**src/rtl/spi_cfg_seq_if.sv**
```systemverilog
// -----------------------------------------------------------------------------
// spi_cfg_seq_if
//
// System-bus link between the configuration sequencer and the SB_SPI hard IP
// register port.
//
// Signals:
//   sb_adr  [7:0]  register address           (master -> slave, SBADRi)
//   sb_dat  [7:0]  write data                 (master -> slave, SBDATi)
//   sb_we          write enable               (master -> slave, SBWRi)
//   sb_stb         bus strobe                 (master -> slave, SBSTBi)
//   sb_ack         acknowledge                (slave -> master, SBACKo)
// -----------------------------------------------------------------------------
interface spi_cfg_seq_if;
    logic [7:0] sb_adr;
    logic [7:0] sb_dat;
    logic       sb_we;
    logic       sb_stb;
    logic       sb_ack;

    modport master (
        output sb_adr,
        output sb_dat,
        output sb_we,
        output sb_stb,
        input  sb_ack
    );

    modport slave (
        input  sb_adr,
        input  sb_dat,
        input  sb_we,
        input  sb_stb,
        output sb_ack
    );
endinterface

```
**src/rtl/spi_cfg_seq.sv**
```systemverilog
// -----------------------------------------------------------------------------
// spi_cfg_seq
//
// Configuration sequencer for the SB_SPI hard IP. On a start pulse it walks a
// registered configuration ROM of {reg_addr[15:8], value[7:0]} entries and
// issues one system-bus register write per entry, stopping at the end-of-list
// marker (reg_addr == END_ADDR). A missing marker or an ack timeout ends the
// run with err set.
//
// Parameters:
//   MAX_ENTRIES  ROM depth scanned (<= 16, 4-bit ROM address)
//   END_ADDR     register address that terminates the list
//   ACK_TIMEOUT  strobe cycles to wait for sb_ack before aborting (8-bit)
//
// Ports:
//   clk, rst     system clock, synchronous active-high reset
//   start        one-cycle run request, honoured only when idle
//   rom_addr     registered ROM entry index
//   rom_data     ROM output, valid one cycle after rom_addr
//   sb           system-bus master (adr/dat/we/stb out, ack in)
//   busy         high whenever not idle
//   done         one-cycle pulse at the end of a run (success or error)
//   err          timeout or missing end marker; held until next start/rst
//   wr_count     acknowledged writes in the current or last run
// -----------------------------------------------------------------------------
module spi_cfg_seq #(
    parameter int unsigned MAX_ENTRIES = 16,
    parameter logic [7:0]  END_ADDR    = 8'hFF,
    parameter int unsigned ACK_TIMEOUT = 255
) (
    input  logic          clk,
    input  logic          rst,
    input  logic          start,
    output logic [3:0]    rom_addr,
    input  logic [15:0]   rom_data,
    spi_cfg_seq_if.master sb,
    output logic          busy,
    output logic          done,
    output logic          err,
    output logic [4:0]    wr_count
);

    typedef enum logic [2:0] {
        StIdle,
        StFetch,
        StLatch,
        StWrite,
        StFin,
        StErr
    } state_e;

    localparam logic [3:0] LastAddr = 4'(MAX_ENTRIES - 1);
    // Counter value at which the final allowed strobe cycle is reached; the
    // strobe drops at the end of that cycle, giving exactly ACK_TIMEOUT cycles.
    localparam logic [7:0] TmoLast  = 8'(ACK_TIMEOUT - 1);

    state_e state_q, state_d;

    logic [3:0] addr_q, addr_d;
    logic [7:0] adr_q, adr_d;
    logic [7:0] dat_q, dat_d;
    logic       we_q, we_d;
    logic       stb_q, stb_d;
    logic       done_q, done_d;
    logic       err_q, err_d;
    logic [4:0] cnt_q, cnt_d;
    logic [7:0] tmo_q, tmo_d;

    logic is_end;
    logic tmo_hit;
    logic last_entry;

    assign is_end     = (rom_data[15:8] == END_ADDR);
    assign tmo_hit    = (tmo_q == TmoLast);
    assign last_entry = (addr_q == LastAddr);

    // -------------------------------------------------------------------------
    // State register
    // -------------------------------------------------------------------------
    always_ff @(posedge clk) begin
        if (rst) begin
            state_q <= StIdle;
        end else begin
            state_q <= state_d;
        end
    end

    // -------------------------------------------------------------------------
    // Next-state logic
    // -------------------------------------------------------------------------
    always_comb begin
        state_d = state_q;
        unique case (state_q)
            StIdle: begin
                if (start) begin
                    state_d = StFetch;
                end
            end
            StFetch: begin
                state_d = StLatch;
            end
            StLatch: begin
                state_d = is_end ? StFin : StWrite;
            end
            StWrite: begin
                // An ack in the final timeout cycle still counts as a success.
                if (sb.sb_ack) begin
                    state_d = last_entry ? StErr : StFetch;
                end else if (tmo_hit) begin
                    state_d = StErr;
                end
            end
            StFin: begin
                state_d = StIdle;
            end
            StErr: begin
                state_d = StIdle;
            end
            default: begin
                state_d = StIdle;
            end
        endcase
    end

    // -------------------------------------------------------------------------
    // Output / datapath next-state logic (all outputs are registered)
    // -------------------------------------------------------------------------
    always_comb begin
        addr_d = addr_q;
        adr_d  = adr_q;
        dat_d  = dat_q;
        we_d   = we_q;
        stb_d  = stb_q;
        done_d = 1'b0;
        err_d  = err_q;
        cnt_d  = cnt_q;
        tmo_d  = tmo_q;

        unique case (state_q)
            StIdle: begin
                if (start) begin
                    addr_d = 4'd0;
                    cnt_d  = 5'd0;
                    err_d  = 1'b0;
                end
            end
            StFetch: begin
                // ROM samples addr_q this cycle; nothing to update.
            end
            StLatch: begin
                if (!is_end) begin
                    adr_d = rom_data[15:8];
                    dat_d = rom_data[7:0];
                    stb_d = 1'b1;
                    we_d  = 1'b1;
                    tmo_d = 8'd0;
                end
            end
            StWrite: begin
                if (sb.sb_ack) begin
                    stb_d = 1'b0;
                    we_d  = 1'b0;
                    cnt_d = cnt_q + 5'd1;
                    if (!last_entry) begin
                        addr_d = addr_q + 4'd1;
                    end
                end else if (tmo_hit) begin
                    // Abandon the write; it is not counted.
                    stb_d = 1'b0;
                    we_d  = 1'b0;
                end else begin
                    tmo_d = tmo_q + 8'd1;
                end
            end
            StFin: begin
                done_d = 1'b1;
            end
            StErr: begin
                err_d  = 1'b1;
                done_d = 1'b1;
            end
            default: begin
                stb_d = 1'b0;
                we_d  = 1'b0;
            end
        endcase
    end

    // -------------------------------------------------------------------------
    // Datapath / output registers
    // -------------------------------------------------------------------------
    always_ff @(posedge clk) begin
        if (rst) begin
            addr_q <= 4'd0;
            adr_q  <= 8'd0;
            dat_q  <= 8'd0;
            we_q   <= 1'b0;
            stb_q  <= 1'b0;
            done_q <= 1'b0;
            err_q  <= 1'b0;
            cnt_q  <= 5'd0;
            tmo_q  <= 8'd0;
        end else begin
            addr_q <= addr_d;
            adr_q  <= adr_d;
            dat_q  <= dat_d;
            we_q   <= we_d;
            stb_q  <= stb_d;
            done_q <= done_d;
            err_q  <= err_d;
            cnt_q  <= cnt_d;
            tmo_q  <= tmo_d;
        end
    end

    // -------------------------------------------------------------------------
    // Outputs
    // -------------------------------------------------------------------------
    assign rom_addr  = addr_q;
    assign sb.sb_adr = adr_q;
    assign sb.sb_dat = dat_q;
    assign sb.sb_we  = we_q;
    assign sb.sb_stb = stb_q;
    assign done      = done_q;
    assign err       = err_q;
    assign wr_count  = cnt_q;
    // Decoded from the state register only, so no input reaches it.
    assign busy      = (state_q != StIdle);

endmodule

```
**src/flat_wrapper.sv**
```systemverilog
// flat-port wrapper written by rule: the top's interface ports become plain ports
module spi_cfg_seq_flat 
#(
    parameter int unsigned MAX_ENTRIES = 16,
    parameter logic [7:0]  END_ADDR    = 8'hFF,
    parameter int unsigned ACK_TIMEOUT = 255
)
  (clk, rst, start, rom_addr, rom_data, busy, done, err, wr_count, sb_sb_adr, sb_sb_dat, sb_sb_we, sb_sb_stb, sb_sb_ack);
  spi_cfg_seq_if sb_i ();
  input  logic clk;
  input  logic rst;
  input  logic start;
  output logic [3:0] rom_addr;
  input  logic [15:0] rom_data;
  output logic busy;
  output logic done;
  output logic err;
  output logic [4:0] wr_count;
  output wire logic [$bits(sb_i.sb_adr)-1:0] sb_sb_adr;
  output wire logic [$bits(sb_i.sb_dat)-1:0] sb_sb_dat;
  output wire logic [$bits(sb_i.sb_we)-1:0] sb_sb_we;
  output wire logic [$bits(sb_i.sb_stb)-1:0] sb_sb_stb;
  input wire logic [$bits(sb_i.sb_ack)-1:0] sb_sb_ack;
  assign sb_sb_adr = sb_i.sb_adr;
  assign sb_sb_dat = sb_i.sb_dat;
  assign sb_sb_we = sb_i.sb_we;
  assign sb_sb_stb = sb_i.sb_stb;
  assign sb_i.sb_ack = sb_sb_ack;
  spi_cfg_seq #(.MAX_ENTRIES(MAX_ENTRIES), .END_ADDR(END_ADDR), .ACK_TIMEOUT(ACK_TIMEOUT)) u_core (.clk(clk), .rst(rst), .start(start), .rom_addr(rom_addr), .rom_data(rom_data), .sb(sb_i), .busy(busy), .done(done), .err(err), .wr_count(wr_count));
endmodule
```
**config.mk**
```make
export PLATFORM = asap7
export DESIGN_NAME = spi_cfg_seq_flat
export DESIGN_NICKNAME = d
export VERILOG_FILES = /design/src/rtl/spi_cfg_seq_if.sv /design/src/rtl/spi_cfg_seq.sv /design/src/flat_wrapper.sv
export SDC_FILE = /design/constraint.sdc
export NUM_CORES = 1
export LEC_CHECK = 0
export BUFFER_PORTS_ARGS = -buffer_cell BUFx4_ASAP7_75t_R
export CAP_MARGIN = 10
export CORE_ASPECT_RATIO = 1.25
export CORE_MARGIN = 0.5
export CORE_UTILIZATION = 58
export CORNER = WC
export CTS_BUF_LIST = BUFx16f_ASAP7_75t_R
export CTS_CLUSTER_SIZE = 20
export DETAILED_ROUTE_END_ITERATION = 8
export GPL_ROUTABILITY_DRIVEN = 1
export GPL_TIMING_DRIVEN = 0
export PLACE_DENSITY_LB_ADDON = 0.2
export SETUP_SLACK_MARGIN = 40.0
export SLEW_MARGIN = 20
export SYNTH_ARGS = -nofsm -noshare
export SYNTH_HDL_FRONTEND = slang
export SYNTH_SLANG_ARGS = --single-unit
export TNS_END_PERCENT = 50
```
**constraint.sdc**
```tcl
# times in ps, capacitances in fF
create_clock -name clk -period 750 [get_ports clk]
set_input_delay 112.5 -clock clk [delete_from_list [all_inputs] [get_ports clk]]
set_output_delay 112.5 -clock clk [all_outputs]
set_load 0.5 [all_outputs]
```
After elaboration in Yosys (flattened, before gate mapping)
Index checks and enable logic that the tools add are counted.
{"block": "totals", "regBits": 39, "inputBits": 20, "word_cells": 67}
{"block": "classes", "add_sub_neg": 3, "eq_ne": 15, "muxes": 24, "bitwise_logic": 2, "reduce_logical": 14}
{"op": "2-to-1 mux 8 bit", "count": 3}
{"op": "== test 8 bit (second input constant)", "count": 2}
{"op": "one-hot mux 8 bit (2 select lines)", "count": 1}
{"op": "2-to-1 mux 3 bit", "count": 5}
{"op": "2-to-1 mux 4 bit", "count": 3}
{"op": "inequality test 2 bit (second input constant)", "count": 6}
{"op": "one-hot mux 3 bit (4 select lines)", "count": 1}
{"op": "2-to-1 mux 5 bit", "count": 2}
{"op": "one-hot mux 5 bit (2 select lines)", "count": 1}
{"op": "adder 8 x 1 -> 8 bit (second input constant)", "count": 1}
{"op": "one-hot mux 4 bit (2 select lines)", "count": 1}
{"op": "AND reduction 4 bit", "count": 2}
{"op": "== test 3 x 2 -> 1 bit (second input constant)", "count": 2}
{"op": "== test 3 bit (second input constant)", "count": 2}
{"op": "AND reduction 2 bit", "count": 3}
{"op": "AND reduction 3 bit", "count": 2}
{"op": "nonzero test 2 bit", "count": 3}
{"op": "adder 5 x 1 -> 5 bit (second input constant)", "count": 1}
{"op": "2-to-1 mux 1 bit", "count": 5}
{"op": "adder 4 x 1 -> 4 bit (second input constant)", "count": 1}
{"op": "== test 4 bit (second input constant)", "count": 1}
{"op": "OR reduction 4 bit", "count": 1}
{"op": "== test 3 x 1 -> 1 bit (second input constant)", "count": 1}
{"op": "logical NOT 3 bit", "count": 1}
{"op": "other kinds (6)", "count": 7}

Logic depth before layout (Yosys ltp)
{"block": "depth", "word_depth": 4, "depth_mapped": 8}

Least setup slack after synthesis
No wires, ideal clock.
{"block": "synth_timing", "kind": "input to register", "from": "input port rom_data[11]", "to": "register u_core.adr_q[7], in the netlist u_core.sb.sb_adr[7]", "setup_ps": 27.6, "t_arrival_ps": 389.7, "setup_slack_ps": 332.7, "cell_stages": 6, "n_path_buf": 2, "path_cell_list": "AND4x1 -> NAND2x1 -> NAND2x1 -> BUFx2 -> OA211x2 -> BUFx2"}
{"block": "synth_via", "elab_chain_cells": 3}
{"element": "from (decl)", "line_no": "flat_wrapper.sv:14", "rtl": "input logic [15:0] rom_data;"}
{"element": "== test 8 bit", "line_no": "spi_cfg_seq.sv:73", "rtl": "assign is_end = (rom_data[15:8] == END_ADDR);"}
{"element": "NOT 1 bit (no source line)"}
{"element": "AND reduction 2 bit (no source line)"}
{"element": "to (signal assigned)", "line_no": "spi_cfg_seq.sv:205", "rtl": "adr_q <= adr_d;"}
{"element": "to (decl)", "line_no": "spi_cfg_seq.sv:60", "rtl": "logic [7:0] adr_q, adr_d;"}
Every way passes these cells.
A chain may end at the register's enable or synchronous reset.

Final worst setup path
{"block": "layout_timing", "from": "input port rom_data[11]", "to": "register u_core.dat_q[7], in the netlist u_core.sb.sb_dat[7]"}
{"block": "layout_via", "elab_chain_cells": 3}
{"element": "== test 8 bit", "line_no": "spi_cfg_seq.sv:73"}
{"element": "NOT 1 bit (no source line)"}
{"element": "AND reduction 2 bit (no source line)"}
{"element": "to (signal assigned)", "line_no": "spi_cfg_seq.sv:206", "rtl": "dat_q <= dat_d;"}
{"element": "to (decl)", "line_no": "spi_cfg_seq.sv:61", "rtl": "logic [7:0] dat_q, dat_d;"}
Every way passes these cells.

==> impl_metrics.xml <==
<?xml version="1.0" encoding="UTF-8"?>
<metrics>
  <group name="outcome">
    <metric name="outcome" unit="">complete, no violations</metric>
  </group>
  <group name="yosys">
    <metric name="synth_top_area_cell" unit="">DFFHQNx1_ASAP7_75t_R</metric>
    <metric name="seq_area_frac_synth" unit="">0.420</metric>
    <metric name="synth_top_area_share" unit="">0.420</metric>
    <metric name="synth_async_sr_flop_share" unit="">0</metric>
    <metric name="synth.yosys.warnings" unit="">1</metric>
    <metric name="synthesis.area" unit="um^2">27.1</metric>
    <metric name="syn_area_per_cell" unit="um^2">0.123</metric>
    <metric name="synth_area_leaders" unit="">DFFHQNx1_ASAP7_75t_R, OA211x2_ASAP7_75t_R, BUFx2_ASAP7_75t_R, INVx1_ASAP7_75t_R, AO21x1_ASAP7_75t_R</metric>
    <metric name="synth.net_count" unit="">240</metric>
    <metric name="ys_types" unit="">28</metric>
    <metric name="postSynth.topFlopCell" unit="">DFFHQNx1_ASAP7_75t_R</metric>
    <metric name="post_synth_inst_count" unit="">220</metric>
    <metric name="synth.ff_latch_count" unit="">39</metric>
  </group>
  <group name="timing">
    <metric name="final-hold-violation-count" unit="">0</metric>
    <metric name="holdWs" unit="ps">87.8</metric>
    <metric name="number_of_failing_setup_endpoints_in_the_final_timing_report" unit="">0</metric>
    <metric name="timing.max_slew.rel_slack" unit="">0.686</metric>
    <metric name="worst_slew_pin_slew" unit="ps">100</metric>
    <metric name="finalCriticalPeriod" unit="ps">428</metric>
    <metric name="maxSlewViolCount" unit="">0</metric>
    <metric name="unrepaired_setup_endpoints_after_global_routing" unit="">false</metric>
    <metric name="timing.clock.skew" unit="ps">2.59</metric>
    <metric name="timing.setup.tns" unit="ps">0</metric>
    <metric name="min_period_over_period" unit="">0.571</metric>
    <metric name="max_freq" unit="GHz">2.34</metric>
  </group>
  <group name="routing">
    <metric name="drt-vias-per-instance" unit="">6.19</metric>
    <metric name="detail_route.drc_violations" unit="">0</metric>
    <metric name="vias" unit="">2056</metric>
    <metric name="detail_route.iter0.violations" unit="">22</metric>
    <metric name="m2_length" unit="um">174</metric>
    <metric name="wl_m4" unit="um">31</metric>
    <metric name="final_antenna_net_count" unit="">0</metric>
    <metric name="avgRoutedWirePerCell" unit="um">1.40</metric>
    <metric name="dr_wl_m3" unit="um">241</metric>
    <metric name="drt_pre_antenna_iters" unit="">3</metric>
    <metric name="finalWirelength" unit="um">465</metric>
  </group>
  <group name="floorplanning">
    <metric name="fp-row-count" unit="">28</metric>
    <metric name="initial_utilization" unit="">0.592</metric>
    <metric name="design.core.area" unit="um^2">45.7</metric>
    <metric name="die_x" unit="um">7.11</metric>
    <metric name="io_pins" unit="">50</metric>
    <metric name="dieHeight" unit="um">8.64</metric>
    <metric name="die_area" unit="um^2">61.4</metric>
  </group>
  <group name="finish">
    <metric name="final_layout_size_suffix_gt1_frac" unit="">0.446</metric>
    <metric name="area.growth.synth_to_final" unit="%">30.6</metric>
    <metric name="finish.instance_area" unit="um^2">35.3</metric>
    <metric name="num_antenna_cells" unit="">0</metric>
    <metric name="nets" unit="">295</metric>
  </group>
  <group name="run">
    <metric name="max_cap_violations" unit="">0</metric>
  </group>
  <group name="placement">
    <metric name="place_area" unit="um^2">33.6</metric>
    <metric name="placement.io_buffers" unit="">48</metric>
    <metric name="detailed_place_hpwl" unit="um">351</metric>
    <metric name="routability_driven_placement_congestion_ratio" unit="">0.520</metric>
  </group>
  <group name="global_route">
    <metric name="grt_first_pass_wirelength" unit="um">780</metric>
    <metric name="first_global_vias" unit="">1971</metric>
    <metric name="grt_use_total" unit="">0.0982</metric>
    <metric name="gr-total-overflow" unit="">0</metric>
    <metric name="grt_start_max_net_pins" unit="">12</metric>
  </group>
  <group name="clock_tree">
    <metric name="cts_resized" unit="">0</metric>
    <metric name="cts_root_buf" unit="">BUFx16f_ASAP7_75t_R</metric>
    <metric name="clockBufferDepth" unit="">2</metric>
    <metric name="tritoncts.num_buffers" unit="">5</metric>
    <metric name="clock_network_latency_to_the_later_pin_of_the_worst_skew_pair" unit="ps">54</metric>
    <metric name="clock_tree_from_tritoncts" unit="">done</metric>
    <metric name="cts.repair_timing.setup_buffer_count" unit="">0</metric>
    <metric name="clk_pin_slew_worst_paths" unit="ps">14</metric>
    <metric name="cts_hold_buffers" unit="">0</metric>
    <metric name="clock_sinks" unit="">39</metric>
    <metric name="htree_levels" unit="">2</metric>
  </group>
  <group name="pwr">
    <metric name="vdd_ir_max" unit="uV">1480</metric>
    <metric name="pwr_density_cell" unit="nW/um^2">4260</metric>
    <metric name="leakage" unit="nW">522</metric>
  </group>
  <group name="setup_path">
    <metric name="arrival_time_of_data_at_the_critical_path_endpoint" unit="ps">463</metric>
    <metric name="timing.setup.critical_path_class" unit="">in -&gt; reg</metric>
    <metric name="worst_setup_path_start_kind" unit="">input pin</metric>
    <metric name="cp.required" unit="ps">785</metric>
    <metric name="setup_crit_end_kind" unit="">flip-flop</metric>
    <metric name="crit_path_max_fanout" unit="">10</metric>
  </group>
  <group name="min_path">
    <metric name="hold_class" unit="">in -&gt; reg</metric>
  </group>
</metrics>
-- cell usage in the layout, fill, tap and decap left out, types with 2 or more instances in the layout --
cell type / n
NOR2x1_ASAP7_75t_R: 2
BUFx2_ASAP7_75t_R: 25
OR5x1_ASAP7_75t_R: 3
OA211x2_ASAP7_75t_R: 18
XOR2x2_ASAP7_75t_R: 2
BUFx4f_ASAP7_75t_R: 2
NAND2x1_ASAP7_75t_R: 10
INVx1_ASAP7_75t_R: 39
OAI21x1_ASAP7_75t_R: 2
AOI21x1_ASAP7_75t_R: 3
OA21x2_ASAP7_75t_R: 3
OR4x1_ASAP7_75t_R: 3
XNOR2x2_ASAP7_75t_R: 3
OR3x1_ASAP7_75t_R: 9
BUFx16f_ASAP7_75t_R: 5
AND2x2_ASAP7_75t_R: 7
AO21x1_ASAP7_75t_R: 18
AND3x2_ASAP7_75t_R: 2
BUFx4_ASAP7_75t_R: 48
DFFHQNx1_ASAP7_75t_R: 39
AND4x1_ASAP7_75t_R: 4
AND3x1_ASAP7_75t_R: 15
OR2x2_ASAP7_75t_R: 5
AO32x1_ASAP7_75t_R: 2
-- final cells by class --
type / count / area [um^2]
Multi-Input combinational cell: 116 / 11.9
Timing Repair Buffer: 48 / 4.90
Tap cell: 56 / 1.63
Inverter: 37 / 1.62
Buffer: 28 / 2.20
Sequential cell: 39 / 11.4
Fill cell: 245 / 10.4
Clock buffer: 5 / 1.60
Clock inverter: 3 / 0.146
-- cell usage after synthesis (all sizes together) (2+ instances only) --
| library cell | instances |
|---|---|
| DFFHQN | 39 |
| AND4 | 4 |
| XOR2 | 2 |
| INV | 37 |
| OA211 | 18 |
| AND3 | 17 |
| AOI21 | 3 |
| OR4 | 3 |
| AO21 | 18 |
| XNOR2 | 3 |
| OR3 | 9 |
| OA21 | 3 |
| NAND2 | 10 |
| AO32 | 2 |
| AND2 | 7 |
| NOR2 | 2 |
| OR2 | 5 |
| OR5 | 3 |
| BUF | 28 |
| OAI21 | 2 |
-- kinds of logic (layout without fill, tap and decap cells) --
logic type                after synthesis  count (layout)  synth area share
buffers and inverters                  65             121             0.141
and+or+nand+nor                        60              60             0.202
AOI/OAI and AO/OA                      51              51             0.207
DFF                                    39              39             0.420
xor gates and xnor gates                5               5            0.0296
-- path summary, 6_finish.rpt --
check,start,endpoint,slack [ps],depth (start not counted)
setup / recovery,rom_data[11],u_core.sb.sb_dat[7],322,7
hold / removal,rst,u_core.wr_count[0],88,2
setup reg to reg,u_core.tmo_q[1],u_core.sb.sb_we,325,6
hold reg to reg,u_core.rom_addr[2],u_core.rom_addr[2],93,1
-- power by group --
group          switching, mW  internal, mW
logic                 0.0143        0.0227
registers            0.00165        0.0563
clock network         0.0185        0.0365
total                 0.0345         0.116
-- metal layers --
| layer | GRT usage | share of wire | up-vias |
|---|---|---|---|
| M7 | 0 | 0 | - |
| M4 | 0.0270 | 0.067 | 28 |
| M3 | 0.210 | 0.52 | 110 |
| M6 | 0 | 0 | 0 |
| M5 | 0.0346 | 0.037 | 0 |
| M1 | - | - | 834 |
| M2 | 0.202 | 0.37 | 1084 |
-- worst max-delay path, stage by stage --
cell                 delay [ps]
BUFx4_ASAP7_75t_R            28
AND4x1_ASAP7_75t_R           62
NAND2x1_ASAP7_75t_R          49
NAND2x1_ASAP7_75t_R          68
BUFx2_ASAP7_75t_R            66
OA211x2_ASAP7_75t_R          48
BUFx2_ASAP7_75t_R            26
-- registers in the layout, indices dropped and copies added, names as in the netlist --
register / cells
u_core.wr_count: 5
u_core.err: 1
u_core.sb.sb_we: 1
u_core.done: 1
u_core.state_q: 3
u_core.tmo_q: 8
u_core.rom_addr: 4
u_core.sb.sb_adr: 8
u_core.sb.sb_dat: 8
-- per-stage QoR --
step | power (mW) | util | cells | setup slack, ps
CTS | 0.151 | 0.773 | 332 | 320
global route | 0.154 | 0.773 | 332 | 309
floorplan | 0.0849 | - | 220 | 333
finish | 0.151 | 0.773 | 332 | 322
detailed placement | 0.0966 | 0.735 | 324 | 264
global placement | 0.0962 | 0.735 | 324 | 264
Note: power is estimated with default switching activity, not from simulation.
